===== src/rtl/char_draw_pkg.sv =====
// Shared types and default geometry for the character draw controller.
// Optional background fill is enabled by defining CHAR_DRAW_BG_EN.
package char_draw_pkg;

    localparam int DEF_CELL_W   = 8;
    localparam int DEF_CELL_H   = 10;
    localparam int SCREEN_X_MAX = 159;
    localparam int SCREEN_Y_MAX = 119;
    localparam int GLYPH_CODE_W = 6;
    localparam int COLOUR_W     = 6;

    typedef enum logic [1:0] {
        IDLE,
        SCAN,
        EMIT,
        DONE
    } draw_state_t;

    // Screen coordinates are 9 bits wide so cells hanging off the right/bottom edge never wrap.
    function automatic logic within_limit(input logic [8:0] v, input int unsigned lim);
        return 32'(v) <= lim;
    endfunction

endpackage


===== src/rtl/char_draw_if.sv =====
// Request, glyph-lookup and plot signals of the character draw controller.
// The req_bg_colour field exists only when CHAR_DRAW_BG_EN is defined.
interface char_draw_if;
    import char_draw_pkg::*;

    logic                    req_valid;
    logic                    req_ready;
    logic [GLYPH_CODE_W-1:0] req_code;
    logic [7:0]              req_x;
    logic [7:0]              req_y;
    logic [COLOUR_W-1:0]     req_colour;
`ifdef CHAR_DRAW_BG_EN
    logic [COLOUR_W-1:0]     req_bg_colour;
`endif
    logic [GLYPH_CODE_W-1:0] glyph_code;
    logic [7:0]              glyph_dx;
    logic [7:0]              glyph_dy;
    logic                    glyph_on;
    logic                    plot_valid;
    logic                    plot_ready;
    logic [7:0]              plot_x;
    logic [7:0]              plot_y;
    logic [COLOUR_W-1:0]     plot_colour;
    logic                    busy;
    logic                    done;

    // master is the requester/plotter/glyph side, slave is the controller itself.
    modport master (
        output req_valid, req_code, req_x, req_y, req_colour,
`ifdef CHAR_DRAW_BG_EN
        output req_bg_colour,
`endif
        output glyph_on, plot_ready,
        input  req_ready, glyph_code, glyph_dx, glyph_dy,
        input  plot_valid, plot_x, plot_y, plot_colour, busy, done
    );

    modport slave (
        input  req_valid, req_code, req_x, req_y, req_colour,
`ifdef CHAR_DRAW_BG_EN
        input  req_bg_colour,
`endif
        input  glyph_on, plot_ready,
        output req_ready, glyph_code, glyph_dx, glyph_dy,
        output plot_valid, plot_x, plot_y, plot_colour, busy, done
    );

endinterface


===== src/rtl/char_cell_counter.sv =====
// Raster counter over one glyph cell: dx runs fastest, o_last marks the bottom-right position.
module char_cell_counter #(
    parameter int CELL_W = 8,
    parameter int CELL_H = 10
) (
    input  logic       clk,
    input  logic       reset,
    input  logic       i_clear,
    input  logic       i_advance,
    output logic [7:0] o_dx,
    output logic [7:0] o_dy,
    output logic       o_last
);

    logic [7:0] r_dx;
    logic [7:0] r_dy;
    logic       w_row_end;

    assign w_row_end = (r_dx == 8'(CELL_W - 1));
    assign o_last    = w_row_end && (r_dy == 8'(CELL_H - 1));
    assign o_dx      = r_dx;
    assign o_dy      = r_dy;

    // Advancing past the last position wraps to the origin so the counter never leaves the cell.
    always_ff @(posedge clk or posedge reset) begin
        if (reset) begin
            r_dx <= 8'd0;
            r_dy <= 8'd0;
        end else if (i_clear) begin
            r_dx <= 8'd0;
            r_dy <= 8'd0;
        end else if (i_advance) begin
            if (!w_row_end) begin
                r_dx <= r_dx + 8'd1;
            end else begin
                r_dx <= 8'd0;
                r_dy <= o_last ? 8'd0 : r_dy + 8'd1;
            end
        end
    end

endmodule


===== src/rtl/char_draw_ctrl.sv =====
// Turns one draw-character request into clipped pixel writes by scanning a glyph cell.
// Define CHAR_DRAW_BG_EN to also emit unlit pixels in a latched background colour.
module char_draw_ctrl
    import char_draw_pkg::*;
#(
    parameter int CELL_W = DEF_CELL_W,
    parameter int CELL_H = DEF_CELL_H,
    parameter int X_MAX  = SCREEN_X_MAX,
    parameter int Y_MAX  = SCREEN_Y_MAX
) (
    input  logic      clk,
    input  logic      reset,
    char_draw_if.slave bus
);

    draw_state_t             r_state;
    logic [GLYPH_CODE_W-1:0] r_code;
    logic [7:0]              r_x;
    logic [7:0]              r_y;
    logic [COLOUR_W-1:0]     r_colour;
    logic                    r_plot_valid;
    logic [7:0]              r_plot_x;
    logic [7:0]              r_plot_y;
    logic [COLOUR_W-1:0]     r_plot_colour;
    logic                    r_busy;
    logic                    r_done;
    logic                    r_req_ready;

    logic [7:0]              w_dx;
    logic [7:0]              w_dy;
    logic                    w_last;
    logic [8:0]              w_sx;
    logic [8:0]              w_sy;
    logic                    w_visible;
    logic                    w_emit;
    logic                    w_hs;
    logic                    w_clear;
    logic                    w_advance;
    logic [COLOUR_W-1:0]     w_pix_colour;

    char_cell_counter #(
        .CELL_W (CELL_W),
        .CELL_H (CELL_H)
    ) u_counter (
        .clk       (clk),
        .reset     (reset),
        .i_clear   (w_clear),
        .i_advance (w_advance),
        .o_dx      (w_dx),
        .o_dy      (w_dy),
        .o_last    (w_last)
    );

    assign w_sx      = {1'b0, r_x} + {1'b0, w_dx};
    assign w_sy      = {1'b0, r_y} + {1'b0, w_dy};
    assign w_visible = within_limit(w_sx, X_MAX) && within_limit(w_sy, Y_MAX);
    assign w_hs      = r_plot_valid && bus.plot_ready;
    assign w_clear   = (r_state == IDLE) && bus.req_valid;
    assign w_advance = ((r_state == SCAN) && !w_emit) || ((r_state == EMIT) && w_hs);

`ifdef CHAR_DRAW_BG_EN
    logic [COLOUR_W-1:0] r_bg_colour;

    assign w_emit       = w_visible;
    assign w_pix_colour = bus.glyph_on ? r_colour : r_bg_colour;

    always_ff @(posedge clk or posedge reset) begin
        if (reset) begin
            r_bg_colour <= '0;
        end else if (w_clear) begin
            r_bg_colour <= bus.req_bg_colour;
        end
    end
`else
    assign w_emit       = bus.glyph_on && w_visible;
    assign w_pix_colour = r_colour;
`endif

    // The pixel registers are only loaded on SCAN->EMIT, so they stay frozen while the plotter stalls.
    always_ff @(posedge clk or posedge reset) begin
        if (reset) begin
            r_state       <= IDLE;
            r_code        <= '0;
            r_x           <= 8'd0;
            r_y           <= 8'd0;
            r_colour      <= '0;
            r_plot_valid  <= 1'b0;
            r_plot_x      <= 8'd0;
            r_plot_y      <= 8'd0;
            r_plot_colour <= '0;
            r_busy        <= 1'b0;
            r_done        <= 1'b0;
            r_req_ready   <= 1'b1;
        end else begin
            case (r_state)
                IDLE: begin
                    if (bus.req_valid) begin
                        r_code      <= bus.req_code;
                        r_x         <= bus.req_x;
                        r_y         <= bus.req_y;
                        r_colour    <= bus.req_colour;
                        r_busy      <= 1'b1;
                        r_req_ready <= 1'b0;
                        r_state     <= SCAN;
                    end
                end
                SCAN: begin
                    if (w_emit) begin
                        r_plot_x      <= w_sx[7:0];
                        r_plot_y      <= w_sy[7:0];
                        r_plot_colour <= w_pix_colour;
                        r_plot_valid  <= 1'b1;
                        r_state       <= EMIT;
                    end else if (w_last) begin
                        r_done  <= 1'b1;
                        r_state <= DONE;
                    end
                end
                EMIT: begin
                    if (w_hs) begin
                        r_plot_valid <= 1'b0;
                        if (w_last) begin
                            r_done  <= 1'b1;
                            r_state <= DONE;
                        end else begin
                            r_state <= SCAN;
                        end
                    end
                end
                DONE: begin
                    r_done      <= 1'b0;
                    r_busy      <= 1'b0;
                    r_req_ready <= 1'b1;
                    r_state     <= IDLE;
                end
                default: r_state <= IDLE;
            endcase
        end
    end

    assign bus.req_ready   = r_req_ready;
    assign bus.glyph_code  = r_code;
    assign bus.glyph_dx    = w_dx;
    assign bus.glyph_dy    = w_dy;
    assign bus.plot_valid  = r_plot_valid;
    assign bus.plot_x      = r_plot_x;
    assign bus.plot_y      = r_plot_y;
    assign bus.plot_colour = r_plot_colour;
    assign bus.busy        = r_busy;
    assign bus.done        = r_done;

endmodule


===== src/flat_wrapper.sv =====
// flat-port wrapper written by rule: the top's interface ports become plain ports
module char_draw_ctrl_flat import char_draw_pkg::*;
#(
    parameter int CELL_W = DEF_CELL_W,
    parameter int CELL_H = DEF_CELL_H,
    parameter int X_MAX  = SCREEN_X_MAX,
    parameter int Y_MAX  = SCREEN_Y_MAX
)
  (clk, reset, bus_req_valid, bus_req_code, bus_req_x, bus_req_y, bus_req_colour, bus_glyph_on, bus_plot_ready, bus_req_ready, bus_glyph_code, bus_glyph_dx, bus_glyph_dy, bus_plot_valid, bus_plot_x, bus_plot_y, bus_plot_colour, bus_busy, bus_done);
  char_draw_if bus_i ();
  input  logic clk;
  input  logic reset;
  input wire logic [$bits(bus_i.req_valid)-1:0] bus_req_valid;
  input wire logic [$bits(bus_i.req_code)-1:0] bus_req_code;
  input wire logic [$bits(bus_i.req_x)-1:0] bus_req_x;
  input wire logic [$bits(bus_i.req_y)-1:0] bus_req_y;
  input wire logic [$bits(bus_i.req_colour)-1:0] bus_req_colour;
  input wire logic [$bits(bus_i.glyph_on)-1:0] bus_glyph_on;
  input wire logic [$bits(bus_i.plot_ready)-1:0] bus_plot_ready;
  output wire logic [$bits(bus_i.req_ready)-1:0] bus_req_ready;
  output wire logic [$bits(bus_i.glyph_code)-1:0] bus_glyph_code;
  output wire logic [$bits(bus_i.glyph_dx)-1:0] bus_glyph_dx;
  output wire logic [$bits(bus_i.glyph_dy)-1:0] bus_glyph_dy;
  output wire logic [$bits(bus_i.plot_valid)-1:0] bus_plot_valid;
  output wire logic [$bits(bus_i.plot_x)-1:0] bus_plot_x;
  output wire logic [$bits(bus_i.plot_y)-1:0] bus_plot_y;
  output wire logic [$bits(bus_i.plot_colour)-1:0] bus_plot_colour;
  output wire logic [$bits(bus_i.busy)-1:0] bus_busy;
  output wire logic [$bits(bus_i.done)-1:0] bus_done;
  assign bus_i.req_valid = bus_req_valid;
  assign bus_i.req_code = bus_req_code;
  assign bus_i.req_x = bus_req_x;
  assign bus_i.req_y = bus_req_y;
  assign bus_i.req_colour = bus_req_colour;
  assign bus_i.glyph_on = bus_glyph_on;
  assign bus_i.plot_ready = bus_plot_ready;
  assign bus_req_ready = bus_i.req_ready;
  assign bus_glyph_code = bus_i.glyph_code;
  assign bus_glyph_dx = bus_i.glyph_dx;
  assign bus_glyph_dy = bus_i.glyph_dy;
  assign bus_plot_valid = bus_i.plot_valid;
  assign bus_plot_x = bus_i.plot_x;
  assign bus_plot_y = bus_i.plot_y;
  assign bus_plot_colour = bus_i.plot_colour;
  assign bus_busy = bus_i.busy;
  assign bus_done = bus_i.done;
  char_draw_ctrl #(.CELL_W(CELL_W), .CELL_H(CELL_H), .X_MAX(X_MAX), .Y_MAX(Y_MAX)) u_core (.clk(clk), .reset(reset), .bus(bus_i));
endmodule

===== config.mk =====
export PLATFORM = ihp-sg13g2
export DESIGN_NAME = char_draw_ctrl_flat
export DESIGN_NICKNAME = d
export VERILOG_FILES = /design/src/rtl/char_draw_pkg.sv /design/src/rtl/char_draw_if.sv /design/src/rtl/char_cell_counter.sv /design/src/rtl/char_draw_ctrl.sv /design/src/flat_wrapper.sv
export SDC_FILE = /design/constraint.sdc
export NUM_CORES = 1
export LEC_CHECK = 0
export ABC_CLOCK_PERIOD_IN_PS = 3400
export BUFFER_PORTS_ARGS = -buffer_cell sg13g2_buf_4
export CAP_MARGIN = 20
export CORE_MARGIN = 20
export CORE_UTILIZATION = 45
export CTS_CLUSTER_SIZE = 8
export DETAILED_ROUTE_END_ITERATION = 6
export GPL_TIMING_DRIVEN = 0
export PLACE_DENSITY = 0.68
export RECOVER_POWER = 50
export SKIP_CTS_REPAIR_TIMING = 1
export SYNTH_ARGS = -nofsm -noshare
export SYNTH_HDL_FRONTEND = slang
export SYNTH_HIERARCHICAL = 1
export SYNTH_SLANG_ARGS = --single-unit

===== constraint.sdc =====
create_clock -name clk -period 3.4 [get_ports clk]
set_input_delay 0.17 -clock clk [delete_from_list [all_inputs] [get_ports clk]]
set_output_delay 0.17 -clock clk [all_outputs]
set_load 0.005 [all_outputs]

==> impl_metrics.yaml, run 1 <==
global_route:
  grt_max_degree: 17
  grt-ovfl-total: 0
  grt_use_total: 0.0733
  antenna_found_initial: 0
  grt_pass1_wl_um: 22100
  grt_pass1_vias: 3315
run_status:
  status: "complete, but fails checks"
  violations: "max-fanout violations"
power_and_ir_drop:
  design_power_total_w: 0.00334
  p_leak_nw: 438
  peakVddDrop_mv: 7.27
  power.density_nw_per_um2: 375
route:
  first_pass_iters: 4
  detail_route.wl_per_cell_um: 26.8
  detail_route.vias_per_cell: 6.05
  ant_nets: 0
  drt_first_iter_violations: 167
  remaining_drc_errors: 0
  vias: 3130
  finalWirelength_um: 13800
sta:
  clock_skew_ns: 0.00582
  period_share: 0.913
  slew_violations: 0
  rsz0062_at_grt: "false"
  worst_slack_ns: 0.295
  fin_crit_ns: 3.10
  fanout_violations: 1
  setup_violations: 0
  relSlewSlack: 0.821
  clock.fmax_mhz: 322
  worst_pin_slew_ns: 0.448
  hold_viol_final: 0
  finalSetupTns_ns: 0
placed_design:
  port_buffers: 80
  post-place-cells: 482
  place_hpwl_um: 10900
  routabilityCongestion: 0.506
  pre_cts_ws_ns: 0.332
logic_synthesis:
  syn_inst: 366
  synth_ff_type: "dfrbpq_1"
  synth_warnings: 5
  syn_avg_cell_area_um2: 18.9
  synth_top_area_cell: "dfrbpq_1"
  synth_top_area_frac: 0.511
  synthesis.area_um2: 6900
  ys_top_cells_by_area: "dfrbpq_1, mux2_1, xnor2_1"
  synth_fp_nets: 399
  yosysUniqueCellTypes: 32
  ys_seq_elements: 72
  ys_seq_area_frac: 0.511
clock_network:
  clockBufferDepth: 2
  cts_buffers: 17
  cts_root_buf: "buf_4"
  clk_pin_slew_ns: 0.03
  cts.sinks: 72
  htreeDepth: 4
  clk_latency_ns: 0.33
  cts_tree: "done"
die:
  dieWidth_um: 164
  nWellTaps: 0
  dieArea_um2: 26800
  num_rows: 32
  core_area_um2: 14900
  initial_utilization: 0.463
  die-height_um: 164
  io_pins: 81
critical_path:
  crit_type: "flip-flop to flip-flop"
  cp-start-kind: "flip-flop"
  path_cells: "buf_1 > nor2_2 > o21ai_1 > a221oi_1 > or2_2 > a22oi_1 > or4_1 > and3_1 > o21ai_1 > and4_1 > buf_8 > nand3_1 > buf_4 > buf_1 > o21ai_1 > a221oi_1"
  critPathTopFamily: "compound AO/OA/AOI/OAI gates"
  cp_slowest_cell: "a221oi_1"
  cpPeakStageDelay_ns: 0.41
  endpoint_kind: "flip-flop"
  worstPathArrival_ns: 3.28
  cp_common_cell: "o21ai_1"
  cp_max_fo: 8
  cp_num_buf_inv: 4
  required_ns: 3.58
final_layout:
  layout.nets: 544
  layout.cells.non_filler: 517
  final_layout_size_suffix_gt1_frac: 0.172
  area_growth_pct: 29.3
  antenna_cells: 0
  final_util: 0.598
run:
  drv_cap: 0
hold_path:
  worstHoldPathType: "input pin to flip-flop"
## placed cells by master (no fill, tap or decap), types with 10 or more instances in the layout
master         count
dfrbpq_1          72
mux2_1            45
nand3_1           14
buf_4             60
dlygate4sd3_1     10
a21oi_1           18
nor2_1            32
o21ai_1           22
buf_8             19
dlygate4sd2_1     24
xnor2_1           20
xor2_1            16
inv_1             20
nor2b_1           11
buf_1             41
nand2_1           29
## cell usage after synthesis (3+ instances only)
| library cell | count |
|---|---|
| dfrbpq_1 | 72 |
| nand2b_1 | 5 |
| xor2_1 | 16 |
| nor2_1 | 32 |
| nand2_1 | 29 |
| a221oi_1 | 8 |
| o21ai_1 | 22 |
| inv_1 | 12 |
| nand3_1 | 14 |
| mux2_1 | 45 |
| mux2_2 | 4 |
| and3_1 | 3 |
| nor2b_1 | 11 |
| a22oi_1 | 5 |
| buf_1 | 5 |
| xnor2_1 | 20 |
| and2_1 | 5 |
| a21o_1 | 7 |
| or3_1 | 6 |
| buf_8 | 3 |
| a21oi_1 | 18 |
| buf_4 | 3 |
| nand4_1 | 8 |
## path summary, 6_finish.rpt
kind	start	to	slack (ns)	cells after the start
min in group asynchronous	reset	u_core/u_counter/o_dx[7]	0.45	3
hold reg to reg	u_core/bus.plot_y[7]	u_core/bus.plot_y[7]	0.27	1
hold / removal	bus_req_code[5]	u_core/bus.glyph_code[5]	0.03	2
setup / recovery	u_core/u_counter/o_dx[1]	u_core/u_counter/o_dy[3]	0.30	16
max in group asynchronous	reset	u_core/bus.plot_y[2]	2.54	5
setup reg to reg	u_core/u_counter/o_dx[1]	u_core/u_counter/o_dy[3]	0.30	16
## sequential cells by signal, indices dropped and copies added, names as in the netlist
| register | flops |
|---|---|
| u_core/bus.glyph_code | 6 |
| u_core/u_counter/o_dx | 8 |
| u_core/bus.plot_x | 8 |
| u_core/bus.req_ready | 1 |
| u_core/bus.plot_valid | 1 |
| u_core/r_x | 8 |
| u_core/bus.plot_colour | 6 |
| u_core/u_counter/o_dy | 8 |
| u_core/bus.busy | 1 |
| u_core/bus.plot_y | 8 |
| u_core/bus.done | 1 |
| u_core/r_colour | 6 |
| u_core/r_y | 8 |
| u_core/r_state | 2 |
## layer usage
layer	routed length [um]	part of all wire	global-route usage	up-vias
Metal5	0	0	0	-
Metal4	179	0.013	0	0
Metal3	6160	0.44	0.116	39
Metal2	7510	0.54	0.186	1449
Metal1	-	-	-	1642
## kinds of logic (layout without fill, tap and decap cells)
logic type | count (synthesis) | count (layout) | synth area share
flip-flops | 72 | 72 | 0.511
AO/OA/AOI/OAI | 60 | 60 | 0.0901
multiplexers | 49 | 49 | 0.130
AND/OR/NAND/NOR | 125 | 125 | 0.161
buffers and inverters | 24 | 175 | 0.0326
XOR/XNOR | 36 | 36 | 0.0757
## report_power, final
group | internal (W) | total [W] | switching (W)
logic | 0.000590 | 0.000990 | 0.000400
registers | 0.00160 | 0.00175 | 0.000152
clock network | 0.000361 | 0.000599 | 0.000237
total | 0.00255 | 0.00334 | 0.000790
## through the flow
stage / area (um2) / hold slack (ns)
final: 8920 / 0.0258
after global routing: 8920 / 0.000406
after CTS: 8760 / -0.0209
after detailed placement: 8320 / 0.268
after global placement: 8060 / 0.267
after floorplan: 6900 / 0.263
## layout make-up
type,instances,area (um2)
fillers,771,6000
flip-flops and latches,72,3530
multi-input cells,270,3150
repair buffers,126,1590
clock buffers,17,392
plain buffers,12,160
inverters,12,65.3
clock inverters,8,43.5
(Power assumes the default switching activity.)
==> inputs of run 2 (changes only) <==
--- a/config.mk
+++ b/config.mk
@@ -6,7 +6,7 @@
 export NUM_CORES = 1
 export LEC_CHECK = 0
 export ABC_CLOCK_PERIOD_IN_PS = 3400
-export BUFFER_PORTS_ARGS = -buffer_cell sg13g2_buf_4
+export BUFFER_PORTS_ARGS = -buffer_cell sg13g2_buf_2
 export CAP_MARGIN = 20
 export CORE_MARGIN = 20
 export CORE_UTILIZATION = 45
==> constraint.sdc (replaced) <==
create_clock -name clk -period 3.4 [get_ports clk]
set_input_delay 0.51 -clock clk [delete_from_list [all_inputs] [get_ports clk]]
set_output_delay 0.51 -clock clk [all_outputs]
set_load 0.005 [all_outputs]
==> impl_metrics.yaml, run 2 (synthesis results as in run 1) <==
die:
  core_area_um2: 14900
  initial_utilization: 0.463
  dieWidth_um: 164
  die-height_um: 164
  nWellTaps: 0
  io_pins: 81
  dieArea_um2: 26800
  num_rows: 32
final_layout:
  layout_common_cells: "dfrbpq_1, buf_1, buf_2"
  final_common_cell: "dfrbpq_1"
  layout.nets: 533
  fin_area_um2: 8270
  area_growth_pct: 19.8
  antenna_cells: 0
  final_layout_size_suffix_gt1_frac: 0.170
  fillers: 835
sta:
  clock.fmax_mhz: 325
  finalSetupTns_ns: 0
  worst_pin_slew_ns: 0.432
  fin_crit_ns: 3.08
  period_share: 0.906
  relSlewSlack: 0.828
  worst_slack_ns: 0.319
  hold_viol_final: 0
  fanout_violations: 1
  setup_violations: 0
  holdWs_ns: 0.276
  slew_violations: 0
  clock_skew_ns: 0.0111
  rsz0062_at_grt: "false"
route:
  detail_route.vias_per_cell: 6.19
  first_pass_iters: 4
  drt_first_iter_violations: 156
  detail_route.wl_per_cell_um: 27.3
  vias: 3132
  ant_nets: 0
  remaining_drc_errors: 0
  finalWirelength_um: 13800
placed_design:
  pre_cts_ws_ns: 0.321
  place_hpwl_um: 11000
  place_area_um2: 7880
  routabilityCongestion: 0.506
  port_buffers: 80
global_route:
  grt-ovfl-total: 0
  antenna_found_initial: 0
  grt_max_degree: 17
  grt_pass1_vias: 3246
  grt_pass1_wl_um: 21800
  grt_use_total: 0.0730
critical_path:
  crit_type: "flip-flop to flip-flop"
  endpoint_kind: "flip-flop"
  worstPathArrival_ns: 3.28
  rr_worst_depth: 16
  cp_slowest_cell: "a221oi_1"
  r2r_end: "u_core/u_counter/o_dy[7]"
  cp-start-kind: "flip-flop"
  reg2reg_slack_ns: 0.32
  path_cells: "buf_1 > nand3_1 > a221oi_1 > o21ai_1 > a21o_1 > a21oi_1 > o21ai_1 > and3_1 > o21ai_1 > and4_1 > buf_8 > nand3_1 > buf_4 > buf_1 > or3_1 > a21oi_1"
  cpPeakStageDelay_ns: 0.38
  required_ns: 3.60
  cp_max_fo: 8
  cp_common_cell: "o21ai_1"
  r2r-start: "u_core/u_counter/o_dy[0]"
clock_network:
  clockBufferDepth: 2
  cts_root_buf: "buf_4"
  cts_tree: "done"
  clk_latency_ns: 0.34
  clk_pin_slew_ns: 0.03
  htreeDepth: 4
  cts_buffers: 17
  cts.sinks: 72
hold_path:
  min_from: "u_core/bus.plot_y[7]"
  worstHoldPathType: "flip-flop to flip-flop"
  holdPathEnd: "u_core/bus.plot_y[7]"
  whs_path_depth: 1
power_and_ir_drop:
  p_leak_nw: 462
  power.density_nw_per_um2: 393
  peakVddDrop_mv: 5.12
run:
  drv_cap: 0
run_status:
  violations: "max-fanout violations"
  status: "complete, but fails checks"
run 2: changes by cell type in the layout (fill, tap and decap cells not counted), sizes merged:
cell         change
dlygate4sd2     -24
buf             +23
dlygate4sd3     -10
run 2: final cells by class:
cell class              count  area, um2  share of cell area
plain buffers              12        160              0.0193
clock buffers              17        392              0.0474
clock inverters             8       43.5             0.00527
inverters                  12       65.3             0.00790
multi-input cells         270       3150               0.381
flip-flops and latches     72       3530               0.427
repair buffers            115        931               0.113
run 2: how the worst max path moves through the flow:
stage	start	endpoint	slack, ns
after floorplan	u_core/u_counter/o_dy[0]	u_core/u_counter/o_dy[5]	1.06
after global placement	u_core/u_counter/o_dy[0]	u_core/u_counter/o_dy[5]	0.57
after detailed placement	u_core/u_counter/o_dy[0]	u_core/u_counter/o_dy[7]	0.32
after CTS	u_core/u_counter/o_dy[0]	u_core/u_counter/o_dy[7]	0.30
after global routing	u_core/u_counter/o_dy[0]	u_core/u_counter/o_dy[7]	0.08
final	u_core/u_counter/o_dy[0]	u_core/u_counter/o_dy[7]	0.32
run 2: worst max-delay path, delay by kind of cell (launching register included):
family                 cells  cell delay [ns]
AOI/OAI and AO/OA          7             1.35
DFF                        1             0.21
and+or+nand+nor            5             0.86
buffers and inverters      4             0.54
run 2: metrics by stage:
| step | power [W] | util | std cells |
|---|---|---|---|
| after floorplan | 0.00236 | - | 366 |
| after global placement | 0.00265 | 0.511 | 446 |
| after detailed placement | 0.00270 | 0.528 | 481 |
| after CTS | 0.00331 | 0.557 | 506 |
| after global routing | 0.00344 | 0.554 | 506 |
| final | 0.00325 | 0.554 | 506 |
run 2: power by group:
group          internal (W)  switching, W
registers           0.00160      0.000149
clock network      0.000361      0.000242
logic              0.000492      0.000402
run 2: per-layer routing:
metal | global-route usage | vias up | wire, um
Metal1 | - | 1624 | -
Metal2 | 0.187 | 1425 | 7280
Metal3 | 0.113 | 80 | 6060
Metal4 | 0 | 3 | 420
Metal5 | 0 | - | 44
